## src/rtl/spi_slave.sv

```systemverilog
// spi_slave: SPI mode 0-3 slave with clk-domain oversampling of sck/ss/mosi,
// double-buffered transmit word and back-to-back frame support.
module spi_slave #(
  parameter int WIDTH = 8
) (
  input  logic             clk,
  input  logic             reset,
  input  logic             sck,
  input  logic             ss,
  input  logic             mosi,
  output logic             miso,
  output logic             miso_oe,
  input  logic             cpol,
  input  logic             cpha,
  input  logic             write,
  input  logic [WIDTH-1:0] din,
  output logic [WIDTH-1:0] dout,
  output logic             valid,
  output logic             busy
);
  localparam int CW = $clog2(WIDTH + 1);
  typedef enum logic {IDLE, ACTIVE} state_t;
  state_t state, state_next;
  logic ss_s1, ss_s2, sck_s1, sck_s2, sck_s3, mosi_s1, mosi_s2;
  logic cpol_l, cpha_l;
  logic [WIDTH-1:0] tx_buf, tx_sr, rx_sr, load_word, rx_next;
  logic [CW-1:0] cnt;
  logic lead, trail, sample, shift, last, enter, run;
  always_ff @(posedge clk or posedge reset) begin
    if (reset) begin
      ss_s1   <= 1'b1;
      ss_s2   <= 1'b1;
      sck_s1  <= 1'b0;
      sck_s2  <= 1'b0;
      sck_s3  <= 1'b0;
      mosi_s1 <= 1'b0;
      mosi_s2 <= 1'b0;
    end else begin
      ss_s1   <= ss;
      ss_s2   <= ss_s1;
      sck_s1  <= sck;
      sck_s2  <= sck_s1;
      sck_s3  <= sck_s2;
      mosi_s1 <= mosi;
      mosi_s2 <= mosi_s1;
    end
  end
  always_ff @(posedge clk or posedge reset) begin
    if (reset) state <= IDLE;
    else state <= state_next;
  end
  always_comb begin
    state_next = ss_s2 ? IDLE : ACTIVE;
    enter      = (state == IDLE) && !ss_s2;
    run        = (state == ACTIVE) && !ss_s2;
    lead       = (sck_s2 != sck_s3) && (sck_s2 != cpol_l);
    trail      = (sck_s2 != sck_s3) && (sck_s2 == cpol_l);
    sample     = run && (cpha_l ? trail : lead);
    shift      = run && (cpha_l ? lead : trail);
    last       = cnt == CW'(WIDTH - 1);
    load_word  = write ? din : tx_buf;
    rx_next    = {rx_sr[WIDTH-2:0], mosi_s2};
  end
  // cnt==0 on a shift edge marks a frame boundary: cpha=0 reloads there,
  // cpha=1 holds the MSB already presented on miso.
  always_ff @(posedge clk or posedge reset) begin
    if (reset) begin
      cpol_l <= 1'b0;
      cpha_l <= 1'b0;
      cnt    <= '0;
      tx_buf <= '0;
      tx_sr  <= '0;
      rx_sr  <= '0;
      dout   <= '0;
      valid  <= 1'b0;
    end else begin
      valid <= 1'b0;
      if (write) tx_buf <= din;
      if (enter) begin
        cpol_l <= cpol;
        cpha_l <= cpha;
        cnt    <= '0;
        rx_sr  <= '0;
        tx_sr  <= load_word;
      end
      if (sample) begin
        rx_sr <= rx_next;
        cnt   <= last ? '0 : cnt + 1'b1;
        if (last) begin
          dout  <= rx_next;
          valid <= 1'b1;
        end
        if (last && cpha_l) tx_sr <= load_word;
      end
      if (shift) tx_sr <= (cnt == '0) ? (cpha_l ? tx_sr : load_word) : tx_sr << 1;
    end
  end
  assign busy    = state == ACTIVE;
  assign miso_oe = busy;
  assign miso    = busy & tx_sr[WIDTH-1];
endmodule

```

## config.mk

```make
export PLATFORM = ihp-sg13g2
export DESIGN_NAME = spi_slave
export DESIGN_NICKNAME = d
export VERILOG_FILES = /design/src/rtl/spi_slave.sv
export SDC_FILE = /design/constraint.sdc
export NUM_CORES = 1
export LEC_CHECK = 0
export BUFFER_PORTS_ARGS = -buffer_cell sg13g2_buf_2
export CAP_MARGIN = 20
export CORE_AREA = 18 18 114 89
export CTS_CLUSTER_SIZE = 6
export DETAILED_ROUTE_END_ITERATION = 12
export DIE_AREA = 0 0 132 107
export PLACE_DENSITY = 0.8
export SLEW_MARGIN = 20
export SYNTH_ARGS = -nofsm -noshare
export SYNTH_HDL_FRONTEND = slang
export SYNTH_SLANG_ARGS = --single-unit
```

## constraint.sdc

```tcl
create_clock -name clk -period 1.65 [get_ports clk]
set_input_delay 0.2475 -clock clk [delete_from_list [all_inputs] [get_ports clk]]
set_output_delay 0.2475 -clock clk [all_outputs]
set_load 0.05 [all_outputs]
```

# --- After elaboration in Yosys (flattened, before gate mapping) ---
# Index checks and enable logic that the tools add are counted.
# Widths: inputs -> output; s select.
word_totals:
  regBits: 46
  in_bits: 16
  output_inout_bits: 12
  word_cells: 52
classes:
  add_sub_neg: 1
  eq_ne: 5
  mux: 17
  n_bitwise: 2
  n_reduce_logical: 11
ops:
  columns: ["cell", "count"]
  rows:
  - ["$mux 8", 7]
  - ["$mux 7", 2]
  - ["$mux 4", 3]
  - ["$logic_and 1x1->1", 7]
  - ["$mux 1", 5]
  - ["$add 4x1->4 const B", 1]
  - ["$eq 4x3->1 const B", 1]
  - ["$logic_not 4->1", 1]
  - ["$ne 3x3->1 const B", 1]
  - ["$ne 1x1->1", 2]
  - ["$reduce_and 2->1", 1]
  - ["$reduce_bool 2->1", 1]
  - ["$and 1x1->1", 1]
  - ["$eq 1x1->1", 1]
  - ["$logic_not 1->1", 1]
  - ["$not 1->1", 1]

# --- Longest topological paths before layout ---
# Gate-level depths: netlist of run 1.
depth:
  depth_word: 6
  mapped_depth: 7

# --- Least setup slack after synthesis of run 1 ---
# No wires, ideal clock.
synth_path:
  kind: "register -> register"
  start: "register state (netlist: busy)"
  end: "register tx_sr[0]"
  setup_time_ns: 0.118
  t_arrival_ns: 1.252
  path_slack_ns: 0.280
  path_stages_with_launch: 6
  synth_period_minus_slack_ns: 1.370
  path_cell_list: "dfrbpq_1 nand2_1 nor4_2 buf_8 a21oi_2 mux2_1"
synth_via:
  elab_chain_cells: 6
synth_lines:
  columns: ["item", "line_no", "text"]
  rows:
  - ["from (decl)", "23", "state_t state, state_next;"]
  - ["from (signal assigned)", "50", "else state <= state_next;"]
  - ["$not 1->1", "54", "enter = (state == IDLE) && !ss_s2;"]
  - ["$logic_and 1x1->1", "54", null]
  - ["$mux 8", "79", "if (enter) begin"]
  - ["$mux 8", "93", "if (last && cpha_l) tx_sr <= load_word;"]
  - ["$mux 8", "86", "if (sample) begin"]
  - ["$mux 8", "95", "if (shift) tx_sr <= (cnt == '0) ? (cpha_l ? tx_sr : load_word) : tx_sr << 1;"]
  - ["to (signal assigned)", "84", "tx_sr <= load_word;"]
  - ["to (signal assigned)", "93", null]
  - ["to (signal assigned)", "95", null]
  - ["to (decl)", "26", "logic [WIDTH-1:0] tx_buf, tx_sr, rx_sr, load_word, rx_next;"]
# Parallel ways exist; a longest one is shown, timed or not.
# A chain may end at the register's enable or synchronous reset.

# --- Worst setup path in the final report of run 1 ---
layout_path:
  start: "register cpol_l"
  end: "register dout[3]"
layout_via:
  elab_chain_cells: 5
layout_lines:
  columns: ["item", "line_no", "text"]
  rows:
  - ["from (decl)", "25", "logic cpol_l, cpha_l;"]
  - ["from (signal assigned)", "80", "cpol_l <= cpol;"]
  - ["$ne 1x1->1 / $eq 1x1->1 (equally long branches)", "56, 57", null]
  - ["$logic_and 1x1->1, on equally long branches", "56, 57", null]
  - ["$mux 1 *", "58", "sample = run && (cpha_l ? trail : lead);"]
  - ["$logic_and 1x1->1 *", "58", null]
  - ["$reduce_and 2->1 (no source line) *", null, null]
  - ["to (signal assigned)", "90", "dout <= rx_next;"]
  - ["to (decl)", "17", "output logic [WIDTH-1:0] dout,"]
# Every way passes the cells marked *; elsewhere a longest branch is shown, timed or not.

==> metrics.yaml, run 1 <==
drt_iter0_markers: 40
skew_ps: 4.74
synth_nets: 162
dp_hpwl_mm: 3.56
crit_arrival_ps: 1470
worst_pin_slew_ps: 302
first_global_vias: 1284
drv_slew: 0
num-nets-final: 204
finalHoldViolations: 0
num_rows: 18
hold_path_class: "in -> reg"
cts_buffers: 9
critical_path.startpoint: "cpol_l"
peakVddDrop_mv: 2.97
cts_tree: "built"
synth_top_flop_cell: "dfrbpq_1"
fillers: 315
seq_area_frac_synth: 0.646
crit_path_end: "dout[3]"
period_minus_slack_ps: 1360
synth_area_per_cell_um2: 23.9
critPathKind: "reg -> reg"
nWellTaps: 0
clock_path_buffers: 2
grt_pass1_wl_mm: 7.91
wirelength_mm: 4.68
synth_cell_types: 20
antenna_found_initial: 0
diodes: 0
cap_violations: 0
grt_overflow_total: 0
crit_path_end_kind: "flop"
status: "complete, no violations"
drive_gt1_frac: 0.207
vias: 1159
insertion_delay_ps: 230
reg2reg_from: "cpol_l"
drtAntennaViolNets: 0
synth-seq-cells: 46
cts_setup_buffers: 0
relSlewSlack: 0.880
rrSetupSlack_ps: 290
core_um2: 6500
ios: 28
setup_viol: 0
drv_fanout: 0
rsz0062_at_grt: "no"
clock_sinks: 46
wl_per_cell_um: 24.9
max_freq_mhz: 736
p_leak_nw: 188
cts_max_level: 3
die_x_um: 132
numPlacedInstances: 177
netlist_instances: 146
start_kind: "flop"
cts_hold_buffers: 0
die_h_um: 107
r2r_cells: 5
final_area_um2: 3880
root_buffer: "buf_4"
ctsResizeCount: 0
grt_max_degree: 9
power_mw: 2.25
critical_path_required_ps: 1760
r2r-end: "dout[3]"
metal2_length_mm: 2.53
power-per-cell-area_nw_per_um2: 579
areaGrowthSynthToFinish_pct: 11.3
setup_tns_ps: 0
synthesis.area_um2: 3490
clk_pin_slew_ps: 40
die-area_um2: 14100
period_share: 0.824
initial_utilization: 0.537
firstDrtPassIters: 4
place_congestion: 0.475
drcViolationCount: 0
wl_metal3_mm: 2.09
ys_warn_count: 1
wl_metal4_um: 61
track_usage: 0.0528
final_cells: 188
placed_area_um2: 3740
viasPerCell: 6.16
numPortBuffers: 27
cp_max_fo: 8
## stage by stage
step | setup WS, ps | util | hold WS [ps]
finish | 290 | 0.597 | 105
global route | 132 | 0.597 | 75.6
CTS | 281 | 0.597 | 91.1
detailed placement | 286 | 0.575 | 184
global placement | 347 | 0.575 | 185
floorplan | 280 | - | 184
## worst max-delay path, stage by stage, from the launching register on
cell and delay (ps):
dfrbpq_1 220, xor2_1 170, mux2_1 210, nor4_2 210
buf_1 240, mux2_1 200
## synthesized netlist by cell type (2+ instances only)
master	instances	area (um^2)
nand2_1	9	65.3
buf_1	4	29.0
a21oi_1	3	27.2
dfrbpq_1	46	2250
o21ai_1	9	81.6
nor2b_1	2	18.1
nor3_1	6	54.4
mux2_1	35	635
nor2_1	4	29.0
a21o_1	5	63.5
nand2b_1	3	27.2
inv_1	9	49.0
and2_1	4	36.3
## layout by cell type (no fill, tap or decap), types with 2 or more instances in the layout
cell type / count
inv_1: 11
and2_1: 4
buf_1: 9
o21ai_1: 9
nor2_1: 4
mux2_1: 35
a21oi_1: 3
nor3_1: 6
buf_4: 9
buf_2: 28
nor2b_1: 2
nand2_1: 9
nand2b_1: 3
dfrbpq_1: 46
a21o_1: 5
## flip-flops by register name (all words and copies together) (netlist names)
signal   flops
busy         1
cnt          4
cpha_l       1
cpol_l       1
dout         8
mosi_s1      1
mosi_s2      1
rx_sr        7
sck_s1       1
sck_s2       1
sck_s3       1
ss_s1        1
ss_s2        1
tx_buf       8
tx_sr        8
valid        1
## layout make-up
| class | instances | area (um^2) | share of cell area |
|---|---|---|---|
| sequential | 46 | 2250 | 0.581 |
| inverter | 9 | 49.0 | 0.0126 |
| timing repair buffer | 37 | 319 | 0.0823 |
| multi-input combinational | 85 | 1120 | 0.288 |
| clock buffer | 9 | 131 | 0.0337 |
| clock inverter | 2 | 10.9 | 0.00281 |
## logic make-up (layout without fill, tap and decap cells)
kind of cell | Yosys count | in the layout | synth area share
and+or+nand+nor | 30 | 30 | 0.0765
buffers and inverters | 15 | 57 | 0.0333
xor gates and xnor gates | 1 | 1 | 0.00416
muxes | 35 | 35 | 0.182
DFF | 46 | 46 | 0.646
AOI/OAI and AO/OA | 19 | 19 | 0.0578
## how the worst min path moves through the flow
stage / to / cells after the start / startpoint
floorplan: mosi_s2 / 0 / mosi_s1
detailed placement: sck_s2 / 0 / sck_s1
CTS: sck_s1 / 1 / sck
global placement: mosi_s2 / 0 / mosi_s1
finish: sck_s1 / 1 / sck
global route: sck_s1 / 1 / sck
## metal layers
layer   global-route usage  share of wire  vias up
Metal1                   -              -      624
Metal5                   0              0        -
Metal4                   0          0.013        0
Metal3              0.0839           0.45       12
Metal2               0.135           0.54      523
## power by group
part / total, mW / internal [mW] / switching [mW]
clock: 0.426 / 0.204 / 0.222
sequential: 1.64 / 1.61 / 0.0310
combinational: 0.182 / 0.0967 / 0.0853
total: 2.25 / 1.91 / 0.338
(Power assumes the default switching activity.)
==> run 2, diff against run 1 <==
==> constraint.sdc (replaced) <==
create_clock -name clk -period 1.4 [get_ports clk]
set_input_delay 0.21 -clock clk [delete_from_list [all_inputs] [get_ports clk]]
set_output_delay 0.21 -clock clk [all_outputs]
set_load 0.05 [all_outputs]
==> run 2 against run 1 <==
Net effect:
- non-clock buffer count up 7
- critical path depth unchanged
- worst setup slack worse by 180 ps
- register-to-register slack worse by 180 ps
- combinational power up 24%
- wire length up 8.7%
- global-route usage up 0.31 points
- utilization up 1.2 points
- critical path type unchanged
==> metrics.yaml, run 2 (same netlist as run 1, synthesis figures left out) <==
start_kind: "flop"
period_share: 0.920
mostFrequentLayoutCells: "dfrbpq_1, mux2_1, buf_2, buf_1, inv_1"
num-nets-final: 211
viasPerCell: 6.12
worst_pin_slew_ps: 230
first_global_vias: 1287
ios: 28
skew_ps: 6.51
cap_violations: 0
cts_max_level: 3
wirelength_mm: 5.09
crit_path_end_kind: "flop"
drt_iter0_markers: 101
path_cells: "xor2_1, mux2_1, nor4_2, buf_4, mux2_1"
die-area_um2: 14100
clock_path_buffers: 2
max_freq_mhz: 777
finish.utilization: 0.609
final_common_cell: "dfrbpq_1"
numPortBuffers: 27
period_minus_slack_ps: 1290
clock_sinks: 46
initial_utilization: 0.537
clockPowerShare: 0.191
insertion_delay_ps: 230
critical_path_required_ps: 1510
slowest_stage: "dfrbpq_1"
grt_pass1_wl_mm: 8.27
slowest_delay_ps: 220
power_mw: 2.67
cp_max_fo: 8
drive_gt1_frac: 0.221
place_congestion: 0.478
cts_buffers: 9
drcViolationCount: 0
wl_metal4_um: 89
drtAntennaViolNets: 0
diodes: 0
p_leak_nw: 183
peakVddDrop_mv: 5.60
p_comb_frac: 0.085
intPower_mw: 2.26
rrSetupSlack_ps: 110
power-per-cell-area_nw_per_um2: 673
p_seq_frac: 0.725
p_sw_frac: 0.154
rsz0062_at_grt: "no"
root_buffer: "buf_4"
cts_tree: "built"
wl_metal3_mm: 2.17
num_rows: 18
drv_slew: 0
areaGrowthSynthToFinish_pct: 13.6
grt_max_degree: 9
core_um2: 6500
firstDrtPassIters: 4
crit_arrival_ps: 1400
setup_tns_ps: 0
hold_path_class: "in -> reg"
status: "complete, no violations"
metal2_length_mm: 2.83
finalHoldViolations: 0
die_x_um: 132
wl_per_cell_um: 26.1
relSlewSlack: 0.908
cp_common_cell: "mux2_1"
nWellTaps: 0
dp_hpwl_mm: 3.91
p_switching_mw: 0.410
setup_viol: 0
track_usage: 0.0559
top_regs: "dout: 8 flops, tx_buf: 8 flops, tx_sr: 8 flops"
critPathKind: "reg -> reg"
drv_fanout: 0
die_h_um: 107
vias: 1193
clk_pin_slew_ps: 40
antenna_found_initial: 0
grt_overflow_total: 0
==> run 2: layer usage <==
metal / up-vias / global-route usage / part of all wire
Metal1: 640 / - / -
Metal2: 535 / 0.152 / 0.56
Metal3: 18 / 0.0829 / 0.43
Metal4: 0 / 0 / 0.017
Metal5: - / 0 / 0
==> run 2: layout make-up <==
type | instances | area, um^2
clock inverters | 2 | 10.9
fillers | 321 | 2540
flip-flops and latches | 46 | 2250
inverters | 9 | 49.0
multi-input cells | 85 | 1120
repair buffers | 44 | 394
clock buffers | 9 | 131
==> run 2: through the flow <==
step                      instances  cell area, um^2  hold slack, ps  worst slack, ps
after global placement          183             3780             185             97.5
after detailed placement        183             3780             184             14.6
after floorplan                 146             3490             184             30.3
final                           195             3960            70.1              112
after global routing            195             3960            27.4             14.4
after CTS                       194             3920            55.7             2.33
==> run 2: critical path, delay by kind of cell, from the launching register on <==
kind | cells | cell delay (ps)
muxes | 2 | 380
xor gates and xnor gates | 1 | 170
DFF | 1 | 220
buffers and inverters | 1 | 200
and+or+nand+nor | 1 | 200
==> run 2: final timing paths <==
path | cells past startpoint | startpoint | endpoint
setup reg to reg | 5 | cpol_l | dout[5]
min in group asynchronous | 2 | reset | busy
hold / removal | 1 | sck | sck_s1
setup / recovery | 5 | cpol_l | dout[5]
max in group asynchronous | 4 | reset | dout[4]
hold reg to reg | 0 | mosi_s1 | mosi_s2
==> run 2: power groups by stage <==
stage / registers [mW] / clock network (mW) / logic (mW)
2_1_floorplan: 1.94 / 0 / 0.166
3_3_place_gp: 1.95 / 0 / 0.210
3_5_place_dp: 1.95 / 0 / 0.220
4_1_cts: 1.93 / 0.529 / 0.220
5_1_grt: 1.94 / 0.587 / 0.247
6_report: 1.93 / 0.509 / 0.225
==> run 2: repair_timing <==
item	in CTS	in global routing
resized for setup	0	4
setup endpoints to repair	0	22
setup buffers	0	1
hold buffers	0	0
hold endpoints to repair	0	0
